--- src/rtl/dmem_mmio_pkg.sv ---
// Shared definitions for the data-memory / MMIO block: I/O register addresses,
// STATUS bit positions and UART transmitter state encoding.
package dmem_mmio_pkg;

    localparam logic [31:0] ADDR_LED    = 32'h8000_0000;
    localparam logic [31:0] ADDR_CYCLE  = 32'h8000_0004;
    localparam logic [31:0] ADDR_TXDATA = 32'h8000_0008;
    localparam logic [31:0] ADDR_STATUS = 32'h8000_000C;

    localparam int STAT_FULL  = 0;
    localparam int STAT_EMPTY = 1;
    localparam int STAT_BUSY  = 2;
    localparam int STAT_OVF   = 3;

    typedef enum logic [1:0] {
        TX_IDLE  = 2'd0,
        TX_START = 2'd1,
        TX_DATA  = 2'd2,
        TX_STOP  = 2'd3
    } tx_state_t;

    // Word-granular address match: the two byte-offset bits never take part.
    function automatic logic addr_hit(input logic [31:0] addr, input logic [31:0] base);
        return (addr & ~32'h3) == base;
    endfunction

endpackage

--- src/rtl/dmem_mmio_uart_tx.sv ---
// UART transmitter: small byte FIFO feeding an 8N1 serialiser, with a sticky
// overflow flag for pushes that arrive while the FIFO is full.
module dmem_mmio_uart_tx
    import dmem_mmio_pkg::*;
#(
    parameter int CLKS_PER_BIT = 16,
    parameter int FIFO_DEPTH   = 4
) (
    input  logic       clk,
    input  logic       reset,
    input  logic       push,
    input  logic [7:0] push_data,
    input  logic       ovf_clr,
    output logic       full,
    output logic       empty,
    output logic       busy,
    output logic       ovf,
    output logic       uart_tx
);

    localparam int PW = (FIFO_DEPTH > 1) ? $clog2(FIFO_DEPTH) : 1;
    localparam int BW = $clog2(CLKS_PER_BIT);

    logic [7:0]    fifo_mem [FIFO_DEPTH];
    logic [PW-1:0] wr_ptr;
    logic [PW-1:0] rd_ptr;
    logic [PW:0]   count;

    tx_state_t     state;
    tx_state_t     state_d;
    logic [BW-1:0] baud_cnt;
    logic [BW-1:0] baud_d;
    logic [2:0]    bit_idx;
    logic [2:0]    bit_d;
    logic [7:0]    shreg;
    logic [7:0]    shreg_d;
    logic          tx_q;
    logic          tx_d;
    logic          pop;
    logic          push_ok;
    logic          baud_done;

    assign full      = (count == (PW+1)'(FIFO_DEPTH));
    assign empty     = (count == '0);
    assign busy      = (state != TX_IDLE);
    assign uart_tx   = tx_q;
    assign push_ok   = push && !full;
    assign baud_done = (baud_cnt == BW'(CLKS_PER_BIT - 1));

    always_ff @(posedge clk) begin
        if (push_ok) begin
            fifo_mem[wr_ptr] <= push_data;
        end
    end

    // A pop never frees room for a push in the same cycle: fullness is judged
    // on the count before this edge.
    always_ff @(posedge clk) begin
        if (reset) begin
            wr_ptr <= '0;
            rd_ptr <= '0;
            count  <= '0;
            ovf    <= 1'b0;
        end else begin
            if (push_ok) begin
                wr_ptr <= wr_ptr + 1'b1;
            end
            if (pop) begin
                rd_ptr <= rd_ptr + 1'b1;
            end
            case ({push_ok, pop})
                2'b10:   count <= count + 1'b1;
                2'b01:   count <= count - 1'b1;
                default: count <= count;
            endcase
            if (ovf_clr) begin
                ovf <= 1'b0;
            end else if (push && full) begin
                ovf <= 1'b1;
            end
        end
    end

    always_ff @(posedge clk) begin
        if (reset) begin
            state    <= TX_IDLE;
            baud_cnt <= '0;
            bit_idx  <= '0;
            shreg    <= '0;
            tx_q     <= 1'b1;
        end else begin
            state    <= state_d;
            baud_cnt <= baud_d;
            bit_idx  <= bit_d;
            shreg    <= shreg_d;
            tx_q     <= tx_d;
        end
    end

    // The line level is registered from the next state so each bit appears
    // exactly on the edge the FSM enters it.
    always_comb begin
        state_d = state;
        baud_d  = baud_cnt;
        bit_d   = bit_idx;
        shreg_d = shreg;
        pop     = 1'b0;
        case (state)
            TX_IDLE: begin
                if (!empty) begin
                    pop     = 1'b1;
                    shreg_d = fifo_mem[rd_ptr];
                    baud_d  = '0;
                    state_d = TX_START;
                end
            end
            TX_START: begin
                if (baud_done) begin
                    baud_d  = '0;
                    bit_d   = '0;
                    state_d = TX_DATA;
                end else begin
                    baud_d = baud_cnt + 1'b1;
                end
            end
            TX_DATA: begin
                if (baud_done) begin
                    baud_d = '0;
                    if (bit_idx == 3'd7) begin
                        state_d = TX_STOP;
                    end else begin
                        bit_d   = bit_idx + 1'b1;
                        shreg_d = {1'b0, shreg[7:1]};
                    end
                end else begin
                    baud_d = baud_cnt + 1'b1;
                end
            end
            TX_STOP: begin
                if (baud_done) begin
                    baud_d  = '0;
                    state_d = TX_IDLE;
                end else begin
                    baud_d = baud_cnt + 1'b1;
                end
            end
            default: state_d = TX_IDLE;
        endcase
        case (state_d)
            TX_START: tx_d = 1'b0;
            TX_DATA:  tx_d = shreg_d[0];
            default:  tx_d = 1'b1;
        endcase
    end

endmodule

--- src/rtl/dmem_mmio.sv ---
// Data memory plus memory-mapped LED, cycle counter and UART registers behind
// the core's M stage; loads are answered combinationally in the same cycle.
module dmem_mmio
    import dmem_mmio_pkg::*;
#(
    parameter int MEM_WORDS    = 64,
    parameter int CLKS_PER_BIT = 16,
    parameter int FIFO_DEPTH   = 4
) (
    input  logic        clk,
    input  logic        reset,
    input  logic        we,
    input  logic [31:0] a,
    input  logic [31:0] wd,
    output logic [31:0] rd,
    output logic [7:0]  leds,
    output logic        uart_tx
);

    localparam int AW = $clog2(MEM_WORDS);

    logic [31:0]   ram [MEM_WORDS];
    logic [31:0]   cycle;
    logic [AW-1:0] ram_idx;
    logic          is_ram;
    logic          hit_led;
    logic          hit_cycle;
    logic          hit_txdata;
    logic          hit_status;
    logic          tx_full;
    logic          tx_empty;
    logic          tx_busy;
    logic          tx_ovf;
    logic [31:0]   status_word;

    assign is_ram     = (a < 32'(MEM_WORDS * 4));
    assign ram_idx    = a[AW+1:2];
    assign hit_led    = addr_hit(a, ADDR_LED);
    assign hit_cycle  = addr_hit(a, ADDR_CYCLE);
    assign hit_txdata = addr_hit(a, ADDR_TXDATA);
    assign hit_status = addr_hit(a, ADDR_STATUS);

    // RAM keeps its contents across reset, so it has no reset branch.
    always_ff @(posedge clk) begin
        if (we && is_ram) begin
            ram[ram_idx] <= wd;
        end
    end

    always_ff @(posedge clk) begin
        if (reset) begin
            leds  <= '0;
            cycle <= '0;
        end else begin
            if (we && hit_led) begin
                leds <= wd[7:0];
            end
            if (we && hit_cycle) begin
                cycle <= wd;
            end else begin
                cycle <= cycle + 32'd1;
            end
        end
    end

    dmem_mmio_uart_tx #(
        .CLKS_PER_BIT(CLKS_PER_BIT),
        .FIFO_DEPTH  (FIFO_DEPTH)
    ) u_uart_tx (
        .clk      (clk),
        .reset    (reset),
        .push     (we && hit_txdata),
        .push_data(wd[7:0]),
        .ovf_clr  (we && hit_status),
        .full     (tx_full),
        .empty    (tx_empty),
        .busy     (tx_busy),
        .ovf      (tx_ovf),
        .uart_tx  (uart_tx)
    );

    always_comb begin
        status_word             = '0;
        status_word[STAT_FULL]  = tx_full;
        status_word[STAT_EMPTY] = tx_empty;
        status_word[STAT_BUSY]  = tx_busy;
        status_word[STAT_OVF]   = tx_ovf;
    end

    always_comb begin
        rd = '0;
        if (is_ram) begin
            rd = ram[ram_idx];
        end else if (hit_led) begin
            rd = {24'b0, leds};
        end else if (hit_cycle) begin
            rd = cycle;
        end else if (hit_status) begin
            rd = status_word;
        end
    end

endmodule

--- config.mk ---
export PLATFORM = ihp-sg13g2
export DESIGN_NAME = dmem_mmio
export DESIGN_NICKNAME = d
export VERILOG_FILES = /design/src/rtl/dmem_mmio_pkg.sv /design/src/rtl/dmem_mmio_uart_tx.sv /design/src/rtl/dmem_mmio.sv
export SDC_FILE = /design/constraint.sdc
export NUM_CORES = 2
export LEC_CHECK = 0
export BUFFER_PORTS_ARGS = -buffer_cell sg13g2_buf_4
export CAP_MARGIN = 10
export CORE_ASPECT_RATIO = 1.25
export CORE_MARGIN = 22
export CORE_UTILIZATION = 65
export CTS_BUF_LIST = sg13g2_buf_2 sg13g2_buf_4 sg13g2_buf_8
export CTS_CLUSTER_DIAMETER = 60
export DETAILED_ROUTE_END_ITERATION = 10
export GPL_ROUTABILITY_DRIVEN = 0
export PLACE_DENSITY_LB_ADDON = 0.1
export SYNTH_ARGS = -nofsm -noshare
export SYNTH_HDL_FRONTEND = slang
export SYNTH_SLANG_ARGS = --single-unit
--- constraint.sdc ---
create_clock -name clk -period 3 [get_ports clk]
set_input_delay 0.6 -clock clk [delete_from_list [all_inputs] [get_ports clk]]
set_output_delay 0.6 -clock clk [all_outputs]
set_load 0.01 [all_outputs]
--- ihp-sg13g2_excerpts/config.mk ---
# Some lines of ihp-sg13g2/config.mk
# A value set with ?= is a default, which the design's own settings replace.
export DONT_USE_CELLS += \
sg13g2_lgcp_1 \
sg13g2_sighold \
sg13g2_slgcp_1 \
sg13g2_dfrbp_2
export CORE_MARGIN ?= 17.5
export PLACE_DENSITY ?= 0.65
export MIN_ROUTING_LAYER    ?= Metal2
export MAX_ROUTING_LAYER    ?= Metal5
--- ihp-sg13g2_excerpts/tech.lef ---
# Some lines of ihp-sg13g2/lef/sg13g2_tech.lef
LAYER Metal2
  TYPE ROUTING ;
  DIRECTION VERTICAL ;
  PITCH 0.48 ;
  WIDTH 0.20 ;
END Metal2
LAYER Metal3
  TYPE ROUTING ;
  DIRECTION HORIZONTAL ;
  PITCH 0.42 ;
  WIDTH 0.20 ;
END Metal3
LAYER Metal4
  TYPE ROUTING ;
  DIRECTION VERTICAL ;
  PITCH 0.48 ;
  WIDTH 0.20 ;
END Metal4
LAYER Metal5
  TYPE ROUTING ;
  DIRECTION HORIZONTAL ;
  PITCH 0.42 ;
  WIDTH 0.20 ;
END Metal5
# Some lines of ihp-sg13g2/lef/sg13g2_stdcell.lef
SITE CoreSite
  CLASS CORE ;
  SIZE 0.48 BY 3.78 ;
END CoreSite
--- ihp-sg13g2_excerpts/setRC.tcl ---
# Some lines of ihp-sg13g2/setRC.tcl
# kohm/um and pF/um, for estimates until the routed wires are extracted.
set_layer_rc -layer Metal2 -resistance 2.53519E-03 -capacitance 1.69121E-04
set_layer_rc -layer Metal3 -resistance 1.54329E-03 -capacitance 1.82832E-04
set_layer_rc -layer Metal4 -resistance 6.31424E-04 -capacitance 1.66454E-04
set_layer_rc -layer Metal5 -resistance 6.84051E-04 -capacitance 8.57431E-05
set_wire_rc -signal -resistance 2.07259E-03 -capacitance 1.73072E-04
set_wire_rc -clock -resistance 2.48603E-03 -capacitance 1.44812E-04
--- ihp-sg13g2_excerpts/cells.lib ---
/* Excerpt of the cell library that the flow read, with its values unchanged. It holds, for a
   selection of cell families, the type with the most total area after synthesis. It also covers
   part of the worst setup path after layout. Some of that path's arcs have their delay table, with
   only the index points near the path's slews and loads. Of an arc's conditions, only those that
   set its delay on the path are kept. Further tables are examples, with their first few index
   points only. Everything else is left out. */
/* ihp-sg13g2/lib/sg13g2_stdcell_typ_1p20V_25C.lib */
library (sg13g2_stdcell_typ_1p20V_25C) {
  delay_model : table_lookup;
  capacitive_load_unit (1,pf);
  leakage_power_unit : "1pW";
  time_unit : "1ns";
  voltage_unit : "1V";
  nom_temperature : 25;
  nom_voltage : 1.2;
  operating_conditions (sg13g2_stdcell_typ_1p20V_25C) {
    process : 1;
    temperature : 25;
    voltage : 1.2;
  }
  power_lut_template (POWER_7x7ds1) {
    variable_1 : input_transition_time;
    variable_2 : total_output_net_capacitance;
  }
  lu_table_template (TIMING_DELAY_7x7ds1) {
    variable_1 : input_net_transition;
    variable_2 : total_output_net_capacitance;
  }
  power_lut_template (passive_POWER_7x1ds1) {
    variable_1 : input_transition_time;
  }
  cell (sg13g2_a22oi_1) {
    area : 10.8486;
    cell_leakage_power : 138.865;
    pin (Y) {
      direction : "output";
      function : "!((A1*A2)+(B1*B2))";
      timing () {
        related_pin : "B1";
        timing_sense : negative_unate;
        timing_type : combinational;
        when : "(A1 * !A2)";
        cell_fall (TIMING_DELAY_7x7ds1) {
          index_1 ("0.174, 0.3294");
          index_2 ("0.0234, 0.039");
          values ( \
            "0.201356, 0.269038", \
            "0.253105, 0.329126" \
          );
        }
      }
    }
    pin (A1) {
      direction : "input";
      capacitance : 0.00310361;
    }
    pin (A2) {
      direction : "input";
      capacitance : 0.00309569;
    }
    pin (B1) {
      direction : "input";
      capacitance : 0.00303787;
    }
    pin (B2) {
      direction : "input";
      capacitance : 0.00301539;
    }
  }
  cell (sg13g2_buf_4) {
    area : 14.5152;
    cell_leakage_power : 337.354;
    pin (X) {
      direction : "output";
      function : "A";
      timing () {
        related_pin : "A";
        timing_sense : positive_unate;
        timing_type : combinational;
        cell_fall (TIMING_DELAY_7x7ds1) {
          index_1 ("0.174, 0.3294");
          index_2 ("0.001, 0.0936");
          values ( \
            "0.124525, 0.191821", \
            "0.159644, 0.231784" \
          );
        }
      }
    }
    pin (A) {
      direction : "input";
      capacitance : 0.00370215;
    }
  }
  cell (sg13g2_dfrbpq_1) {
    area : 48.9888;
    cell_leakage_power : 510.516;
    pin (Q) {
      direction : "output";
      function : "IQ";
    }
    pin (CLK) {
      direction : "input";
      capacitance : 0.00276968;
      internal_power () {
        rise_power (passive_POWER_7x1ds1) {
          index_1 ("0.0186, 0.0966, 0.174");
          values ( \
            "0.0110468, 0.0106605, 0.0106869" \
          );
        }
      }
    }
    pin (D) {
      direction : "input";
      capacitance : 0.00141962;
    }
    pin (RESET_B) {
      direction : "input";
      capacitance : 0.00508666;
    }
    ff (IQ,IQN) {
      clear : "RESET_B'";
      clocked_on : "CLK";
      next_state : "D";
    }
  }
  cell (sg13g2_mux2_1) {
    area : 18.144;
    cell_leakage_power : 246.339;
    pin (X) {
      direction : "output";
      function : "(!S*A0)+(S*A1)";
      internal_power () {
        related_pin : "S";
        rise_power (POWER_7x7ds1) {
          index_1 ("0.0186, 0.0966");
          index_2 ("0.001, 0.0234, 0.039");
          values ( \
            "0.00907677, 0.00945737, 0.00948487", \
            "0.00898543, 0.00934673, 0.00940513" \
          );
        }
      }
    }
    pin (A0) {
      direction : "input";
      capacitance : 0.00278055;
    }
    pin (A1) {
      direction : "input";
      capacitance : 0.00288461;
    }
    pin (S) {
      direction : "input";
      capacitance : 0.00505031;
    }
  }
  cell (sg13g2_nor2_2) {
    area : 10.8864;
    pin (Y) {
      direction : "output";
      function : "!(A+B)";
      timing () {
        related_pin : "B";
        timing_sense : negative_unate;
        timing_type : combinational;
        cell_fall (TIMING_DELAY_7x7ds1) {
          index_1 ("0.174, 0.3294");
          index_2 ("0.0234, 0.039");
          values ( \
            "0.112864, 0.141504", \
            "0.150354, 0.188545" \
          );
        }
      }
    }
    pin (A) {
      direction : "input";
      capacitance : 0.00580332;
    }
    pin (B) {
      direction : "input";
      capacitance : 0.00560432;
    }
  }
  cell (sg13g2_nor4_2) {
    area : 21.7728;
    pin (Y) {
      direction : "output";
      function : "!(A+B+C+D)";
      timing () {
        related_pin : "B";
        timing_sense : negative_unate;
        timing_type : combinational;
        cell_rise (TIMING_DELAY_7x7ds1) {
          index_1 ("0.0186, 0.0966");
          index_2 ("0.001, 0.0468, 0.078");
          values ( \
            "0.106402, 0.381209, 0.565723", \
            "0.131772, 0.407908, 0.592791" \
          );
        }
      }
    }
    pin (A) {
      direction : "input";
      capacitance : 0.00575888;
    }
    pin (B) {
      direction : "input";
      capacitance : 0.00571716;
    }
    pin (C) {
      direction : "input";
      capacitance : 0.00567206;
    }
    pin (D) {
      direction : "input";
      capacitance : 0.00553397;
    }
  }
  cell (sg13g2_o21ai_1) {
    area : 9.072;
    cell_leakage_power : 126.64;
    pin (Y) {
      direction : "output";
      function : "!((A1+A2)*B1)";
    }
    pin (A1) {
      direction : "input";
      capacitance : 0.00337155;
    }
    pin (A2) {
      direction : "input";
      capacitance : 0.0033406;
    }
    pin (B1) {
      direction : "input";
      capacitance : 0.00320963;
    }
  }
  cell (sg13g2_or2_1) {
    area : 9.072;
    pin (X) {
      direction : "output";
      function : "(A+B)";
      timing () {
        related_pin : "A";
        timing_sense : positive_unate;
        timing_type : combinational;
        cell_rise (TIMING_DELAY_7x7ds1) {
          index_1 ("0.0186, 0.0966");
          index_2 ("0.001, 0.0234, 0.039");
          values ( \
            "0.0563667, 0.122341, 0.165774", \
            "0.0935304, 0.160028, 0.203514" \
          );
        }
      }
    }
    pin (A) {
      direction : "input";
      capacitance : 0.00246875;
    }
    pin (B) {
      direction : "input";
      capacitance : 0.00229712;
    }
  }
}
# Word-level counts from Yosys, hierarchy flattened
# Memories as Yosys holds them, arrays and structs flattened. A register that Yosys moved wholly into a read port is not among the register bits.
# Cells that the tools add are included.
dict set report classes {
  addsub 7
  mul 0
  n_div 0
  order_cmp 1
  n_eq_ne 18
  shift 0
  mux 32
  n_bitwise 0
  reduce_logical 18
}
# op count
set op_table {}
lappend op_table {{32-bit two-way mux} 4}
lappend op_table {{30-bit == test (second input constant)} 4}
lappend op_table {{32-bit by 1-bit adder with 32-bit output (second input constant)} 1}
lappend op_table {{32-bit by 9-bit < comparator with 1-bit output (second input constant)} 1}
lappend op_table {{8-bit two-way mux} 3}
lappend op_table {{8-bit case mux with 2 select lines} 1}
lappend op_table {{2-bit two-way mux} 7}
lappend op_table {{4-bit two-way mux} 3}
lappend op_table {{3-bit case mux with 2 select lines} 2}
lappend op_table {{3-bit two-way mux} 3}
lappend op_table {{2-bit == test (second input constant)} 4}
lappend op_table {{2-bit case mux with 4 select lines} 1}
lappend op_table {{4-bit case mux with 2 select lines} 1}
lappend op_table {{4-bit AND reduction} 2}
lappend op_table {{2-bit nonzero test} 4}
lappend op_table {{1-bit logical AND} 7}
lappend op_table {{3-bit by 1-bit adder with 3-bit output (second input constant)} 2}
lappend op_table {{2-bit by 1-bit == test with 1-bit output (second input constant)} 3}
lappend op_table {{3-bit == test (second input constant)} 2}
lappend op_table {{1-bit two-way mux} 6}
lappend op_table {{2-bit by 1-bit adder with 2-bit output (second input constant)} 2}
lappend op_table {{4-bit by 1-bit adder with 4-bit output (second input constant)} 1}
lappend op_table {{4-bit == test (second input constant)} 1}
lappend op_table {{2-bit by 1-bit inequality test with 1-bit output (second input constant)} 2}
lappend op_table {{other kinds (8)} 9}
dict set report word_totals {
  reg_bits 66
  latch_bits 0
  mem_bits_rw 2080
  mem_bits_ro 0
  input_bits 67
  output_inout_bits 41
  elab_cells 90
  memories 2
}
# memory depth word_bits read_ports rd_clocked_by_memory_dff write_ports line_no
set memory_table {}
lappend memory_table {ram 64 32 1 0 1 dmem_mmio.sv:22} ;# logic [31:0] ram [MEM_WORDS];
lappend memory_table {u_uart_tx.fifo_mem 4 8 1 1 1 dmem_mmio_uart_tx.sv:24} ;# logic [7:0] fifo_mem [FIFO_DEPTH];

# Depth between registers and ports, before layout
dict set report depth {
  word_depth 6
  ltp_mapped 12
  depth_no_buf 7
}

# Cells and area by module
# Synthesis repeated with hierarchy kept, for this count alone.
dict set report hier_totals {
  cells_unflattened 7404
  hier_area_um2 187355.5
}
# mod instances cells_per_inst area_per_inst_um2 seq_area_each_um2
set by_module_without_submodules {}
lappend by_module_without_submodules {dmem_mmio 1 7174 182282.8 102288.6}
lappend by_module_without_submodules {dmem_mmio_uart_tx 1 230 5072.8 2939.3}

# Worst setup path after synthesis
# OpenSTA, ideal clock, no wires.
dict set report synth_path {
  kind {in2out}
  from {input a[4]}
  to {output rd[23]}
  t_arrival_ns 1.810
  required_time_ns 2.400
  setup_slack_ns 0.590
  cell_stages 9
  path_buffers 4
  path_cell_list {buf_4 > buf_8 > buf_4 > buf_2 > mux4_1 > mux2_1 > a221oi_1 > and4_1 > o21ai_1}
}
dict set report synth_via {
  elab_chain_len 4
  elab_cells_between_ends 7
  classes_between {order compare (1); eq/ne (2); mux (3); memory (1)}
}
# element line_no
set synth_rtl {}
lappend synth_rtl {{from (decl)} dmem_mmio.sv:13} ;# input logic [31:0] a,
lappend synth_rtl {{parallel branches: the longest is 3 deep, another holds 32-bit by 9-bit < comparator with 1-bit output} --}
lappend synth_rtl {{32-bit two-way mux *} dmem_mmio.sv:92} ;# if (is_ram) begin
lappend synth_rtl {{to (decl)} dmem_mmio.sv:15} ;# output logic [31:0] rd,
# Every way passes the cells marked *.

# Worst setup path in the final report
dict set report layout_path {
  from {input a[3]}
  to {output rd[19]}
}
# The elaborated chain is that of the path after synthesis.

# Use of the excerpt's cells after synthesis
# lib_cell count area_um2
set synth_cell_usage {}
lappend synth_cell_usage {dfrbpq_1 2148 105227.9}
lappend synth_cell_usage {mux2_1 2475 44906.4}
lappend synth_cell_usage {a22oi_1 373 4046.5}
lappend synth_cell_usage {buf_4 272 3948.1}
lappend synth_cell_usage {o21ai_1 241 2186.4}
lappend synth_cell_usage {or2_1 10 90.7}
lappend synth_cell_usage {nor4_2 3 65.3}
lappend synth_cell_usage {nor2_2 3 32.7}
lappend synth_cell_usage {{types not in the excerpt (30)} 1985 24813.7}
lappend synth_cell_usage {{all cells} 7510 185317.8}

# Worst setup path after layout, arc by arc
# Loads are pin plus wire capacitance. Wire resistance can move a delay away from a plain table lookup.
dict set report layout_path_start {
  kind {in2out}
  input_arrival_ns 0.6000
}
# lib_cell pins edge_in_out wire_delay_in_ns in_slew_ns fanout output_load_pF arc_delay_ns out_arrival_ns
set layout_path_arcs {}
lappend layout_path_arcs {buf_16 A->X rise->rise 0.0003 0.0005 8 0.1476 0.0685 0.6688}
lappend layout_path_arcs {buf_1 A->X rise->rise 0.0067 0.0501 1 0.0082 0.0841 0.7595}
lappend layout_path_arcs {buf_1 A->X rise->rise 0.0001 0.0427 2 0.0130 0.0952 0.8549}
lappend layout_path_arcs {buf_8 A->X rise->rise 0.0001 0.0615 8 0.1253 0.1216 0.9767}
lappend layout_path_arcs {or2_1 A->X rise->rise 0.0045 0.0760 2 0.0132 0.1198 1.1010}
lappend layout_path_arcs {nor2_2 A->Y rise->fall 0.0002 0.0628 3 0.0343 0.0875 1.1887}
lappend layout_path_arcs {buf_8 A->X fall->fall 0.0013 0.0690 5 0.0892 0.1159 1.3059}
lappend layout_path_arcs {buf_8 A->X fall->fall 0.0043 0.0503 3 0.0316 0.0887 1.3989}
lappend layout_path_arcs {a221oi_1 A1->Y fall->rise 0.0006 0.0277 1 0.0086 0.1777 1.5773}
lappend layout_path_arcs {nor2_2 B->Y rise->fall 0.0001 0.1748 1 0.0352 0.1337 1.7111}
lappend layout_path_arcs {nor4_2 B->Y fall->rise 0.0020 0.0948 1 0.0310 0.3110 2.0240}
lappend layout_path_arcs {a22oi_1 B1->Y rise->fall 0.0020 0.3095 1 0.0243 0.2505 2.2766}
lappend layout_path_arcs {buf_4 A->X fall->fall 0.0008 0.1884 1 0.0162 0.1388 2.4162}
dict set report layout_capture {
  t_arrival_ns 2.4165
  required_time_ns 2.4000
  setup_slack_ns -0.0165
}

==> key figures <==
STA
  • WHS: 0.242 ns
  • Fin. Hold Viols: 0
  • Tmin final: a little over 3 ns
  • Final Max Slew Viols: 0
  • Final WS setup: -0.0165 ns
  • Slew HR: between 60% and 70%
  • Period utilization: 101%
  • Final setup viols: 3
  • Max-fanout violation count: 2
  • Worst Max-Slew Pin Slew: 0.811 ns
  • Clock Skew: 0.0137 ns
  • FMAX: 332 MHz
  • RSZ-0062 raised after global routing: true

Setup path
  • CP Class: in2out
  • CP cell instances: buf_16 > buf_1 > buf_1 > buf_8 > or2_1 > nor2_2 > buf_8 > buf_8 > a221oi_1 > nor2_2 > nor4_2 > a22oi_1 > buf_4
  • Reg2reg setup slack: 0.77 ns
  • Max FO, Critical Path: 8
  • CP startpoint kind: input port
  • WP data arrival: roughly 2.4 ns
  • Slowest CP cell: nor4_2
  • Most frequent CP cell: buf_8
  • CP required: between 2 and 2.5 ns
  • Reg2reg end: cycle[31]
  • CP endpoint kind: primary output
  • Max stage delay on crit path: 0.31 ns
  • Reg2Reg Launch Point: cycle[6]
  • Worst Reg-to-Reg Cells: 9

Layout
  • Area growth, synth to finish: 20.2%
  • Layout Utilization: about four fifths
  • Share of cells above drive strength 1: between 10% and 20%
  • Layout fillers: between 10,000 and 15,000
  • Final #Nets: approximately 11,000
  • Post-route cell area: 223,000 sq um

Synth
  • Synth top area share: between 50% and 60%
  • Mapped Area: around 190,000 sq um
  • Mapped Cells: 7,510
  • Synth area leader: dfrbpq_1
  • Warning count from the yosys run: 1
  • Distinct cells, synth: 38
  • Top cells by area, synth: dfrbpq_1 57%, mux2_1 24%, mux4_1 3.4%
  • Syn avg cell area: approximately 25 sq um
  • Sequential fraction of the synthesis area: about 57%
  • Number of synthesized register bits: roughly 2,100

CTS
  • CTS Root Cell: buf_8
  • H-tree depth: 6
  • Total CTS buffers: 352
  • CTS tree: done
  • CTS clk-pin slew, worst paths: approximately 0.030 ns
  • Worst skew pair latency: approximately 0.53 ns
  • Clock Path Buffers: 4
  • Post-CTS Hold Buffers: 0
  • CTS Sinks: around 2,100

Power and ir drop
  • Worst VDD drop: 6.58 mV
  • Clock group share of total power: between 20% and 30%
  • Logic gate share of total power: between 4 and 5%
  • Pint: slightly below 50 mW
  • Sw Ratio: ~16%
  • Psw: approximately 9.3 mW
  • Sequential power share: 65.8%
  • PwrDens: between 200 and 300 nW/um^2
  • Leakage power: 5490 nW

Outcome
  • Status: finished, violations left
  • Failing checks: max-fanout violations, negative setup slack

Die
  • Die Height: roughly 640 um
  • N_taps: 0
  • Starting Density: 65.5%
  • Die area: around 330,000 sq um
  • Die X: between 500 and 600 um
  • # rows: ~160
  • Placeable Area: between 200,000 and 300,000 sq um
  • Ports: 108

Hold path
  • Hold Crit Endpoint: cycle[8]
  • Hold Crit Class: in2reg
  • Hold path cells: 2
  • HP Start: reset

Routing
  • Vias post-DR: between 70,000 and 80,000
  • Wl on Metal2: between 200,000 and 250,000 um
  • DRT Pass-1 Iters: 7
  • Detailed Route WL: roughly 480,000 um
  • 1st-iter DRT viols: roughly 6,400
  • Routed WL per cell: around 44 um
  • DRT antenna net count: 0
  • Vias/cell: roughly 6.8
  • DRC viols: 0
  • DR WL Metal4: around 45,000 um
  • Metal3 WL: between 200,000 and 250,000 um

Global route
  • First-pass GRT wire length: between 600,000 and 700,000 um
  • Grt total ovfl: 0
  • Vias in the first global route: around 73,000
  • Antenna violations before repair: 5
  • Largest net degree at the start of global routing: 17
  • Tot GR Track Use: 17.8%

Place
  • Placed standard-cell area: roughly 210,000 sq um
  • Port Buffers: between 100 and 150
  • DP HPWL: approximately 360,000 um

Job
  • MaxCap Viol Count: 0
==> logic make-up after synthesis <==
| family | after synthesis | synth area share [%] |
|---|---|---|
| muxes | 2640 | 27.6 |
| DFF | 2148 | 56.8 |
| AOI/OAI and AO/OA | 1074 | 6.31 |
| buffers and inverters | 956 | 6.04 |
| and+or+nand+nor | 654 | 2.96 |
| xor gates and xnor gates | 37 | 0.290 |
| other | 1 | 0.00392 |
==> metal layers <==
| layer | track usage, % | vias up | part of all wire [%] |
|---|---|---|---|
| Metal2 | 42.5 | 35600 | 48 |
| Metal5 | 0.178 | - | 0.55 |
| Metal4 | 2.80 | 195 | 9.4 |
| Metal1 | - | 33900 | - |
| Metal3 | 27.5 | 3986 | 42 |
==> cell usage after synthesis, drive strengths merged <==
master     n
nor2     219
and4       7
buf      930
nand4     17
nand3     42
dfrbpq  2148
nand3b     5
mux2    2476
xnor2     19
nor3      35
a21o      42
a21oi    210
and3       5
o21ai    241
nor2b     16
inv       26
or4        1
or2       10
nand2    182
nor4      27
nand2b    35
or3        5
mux4     164
a221oi   208
tiehi      1
and2      48
xor2      18
a22oi    373
==> state kept, by name (all words and copies together) (netlist names), named ones only <==
signal and cells:
ram 2048, cycle 32, u_uart_tx.fifo_mem 32, leds 8, u_uart_tx.shreg 8, u_uart_tx.baud_cnt 4, u_uart_tx.bit_idx 3, u_uart_tx.count 3
u_uart_tx.rd_ptr 2, u_uart_tx.state 2, u_uart_tx.wr_ptr 2, u_uart_tx.ovf 1, u_uart_tx.uart_tx 1
==> critical path, delay by kind of cell <==
kind | cells | cell delay (ns)
compound gates | 2 | 0.43
buf+inv | 7 | 0.72
simple gates | 4 | 0.65
==> how the worst max path moves through the flow <==
stage | start | to | slack (ns) | cells past startpoint
CTS | a[2] | rd[22] | -0.04 | 14
floorplan | a[4] | rd[23] | 0.59 | 9
global route | a[4] | rd[22] | -0.12 | 15
finish | a[3] | rd[19] | -0.02 | 13
global placement | a[4] | rd[19] | -0.55 | 12
detailed placement | a[4] | rd[19] | -1.05 | 13
==> repair_timing <==
action	CTS	global route
resized for setup	200	198
setup buffers	42	49
setup endpoints to repair	32	32
pin swaps	80	157
==> area by class of cell <==
cell class,count,area (sq um),area share (%)
sequential,2148,105000,47.2
tie,2148,15600,7.00
inverter,26,167,0.0749
timing repair buffer,1750,23000,10.3
multi-input combinational,4405,69400,31.1
clock buffer,398,9390,4.21
clock inverter,7,63.5,0.0285
antenna,4,21.8,0.00977
==> per-stage QoR <==
stage	power, mW	worst slack, ns	cells	setup TNS (ns)
final	58.8	-0.0165	10900	-0.0393
after global placement	41.5	-0.549	10400	-12.57
after CTS	58.4	-0.0435	10800	-0.191
after detailed placement	41.5	-1.05	10400	-65.52
after floorplan	40.5	0.590	9657	0
after global routing	59.8	-0.125	10900	-1.31
==> layout by cell type, fill, tap and decap left out, types with 11 or more instances in the layout <==
master    netlist  layout
nor3_1         27      21
a21oi_1       210     191
tiehi           1    2148
a221oi_1      208     208
nand3_1        42      42
nor4_2          3      18
xor2_1         18      18
inv_1          24      27
nand2_1       180     172
dfrbpq_1     2148    2148
xnor2_1        19      19
o21ai_1       241     241
nor3_2          8      14
mux2_1       2475    2463
a21oi_2         0      19
buf_1         349     716
a21o_1         42      34
buf_4         272     302
nand4_1        17      17
buf_8         121     691
nor2_1        216     208
nor2_2          3      11
nand2b_1       35      35
and2_1         48      44
buf_16          0      70
buf_2         188     369
a22oi_1       373     373
mux2_2          1      13
mux4_1        164     164
==> power by group through the flow <==
stage	clock [mW]	combinational (mW)	sequential (mW)
after global routing	18.2	2.89	38.7
after floorplan	0	1.36	39.1
after detailed placement	0	2.41	39.1
final	17.4	2.75	38.7
after global placement	0	2.38	39.1
after CTS	17.2	2.52	38.7
No activity file was read; power rests on OpenSTA's default activity.
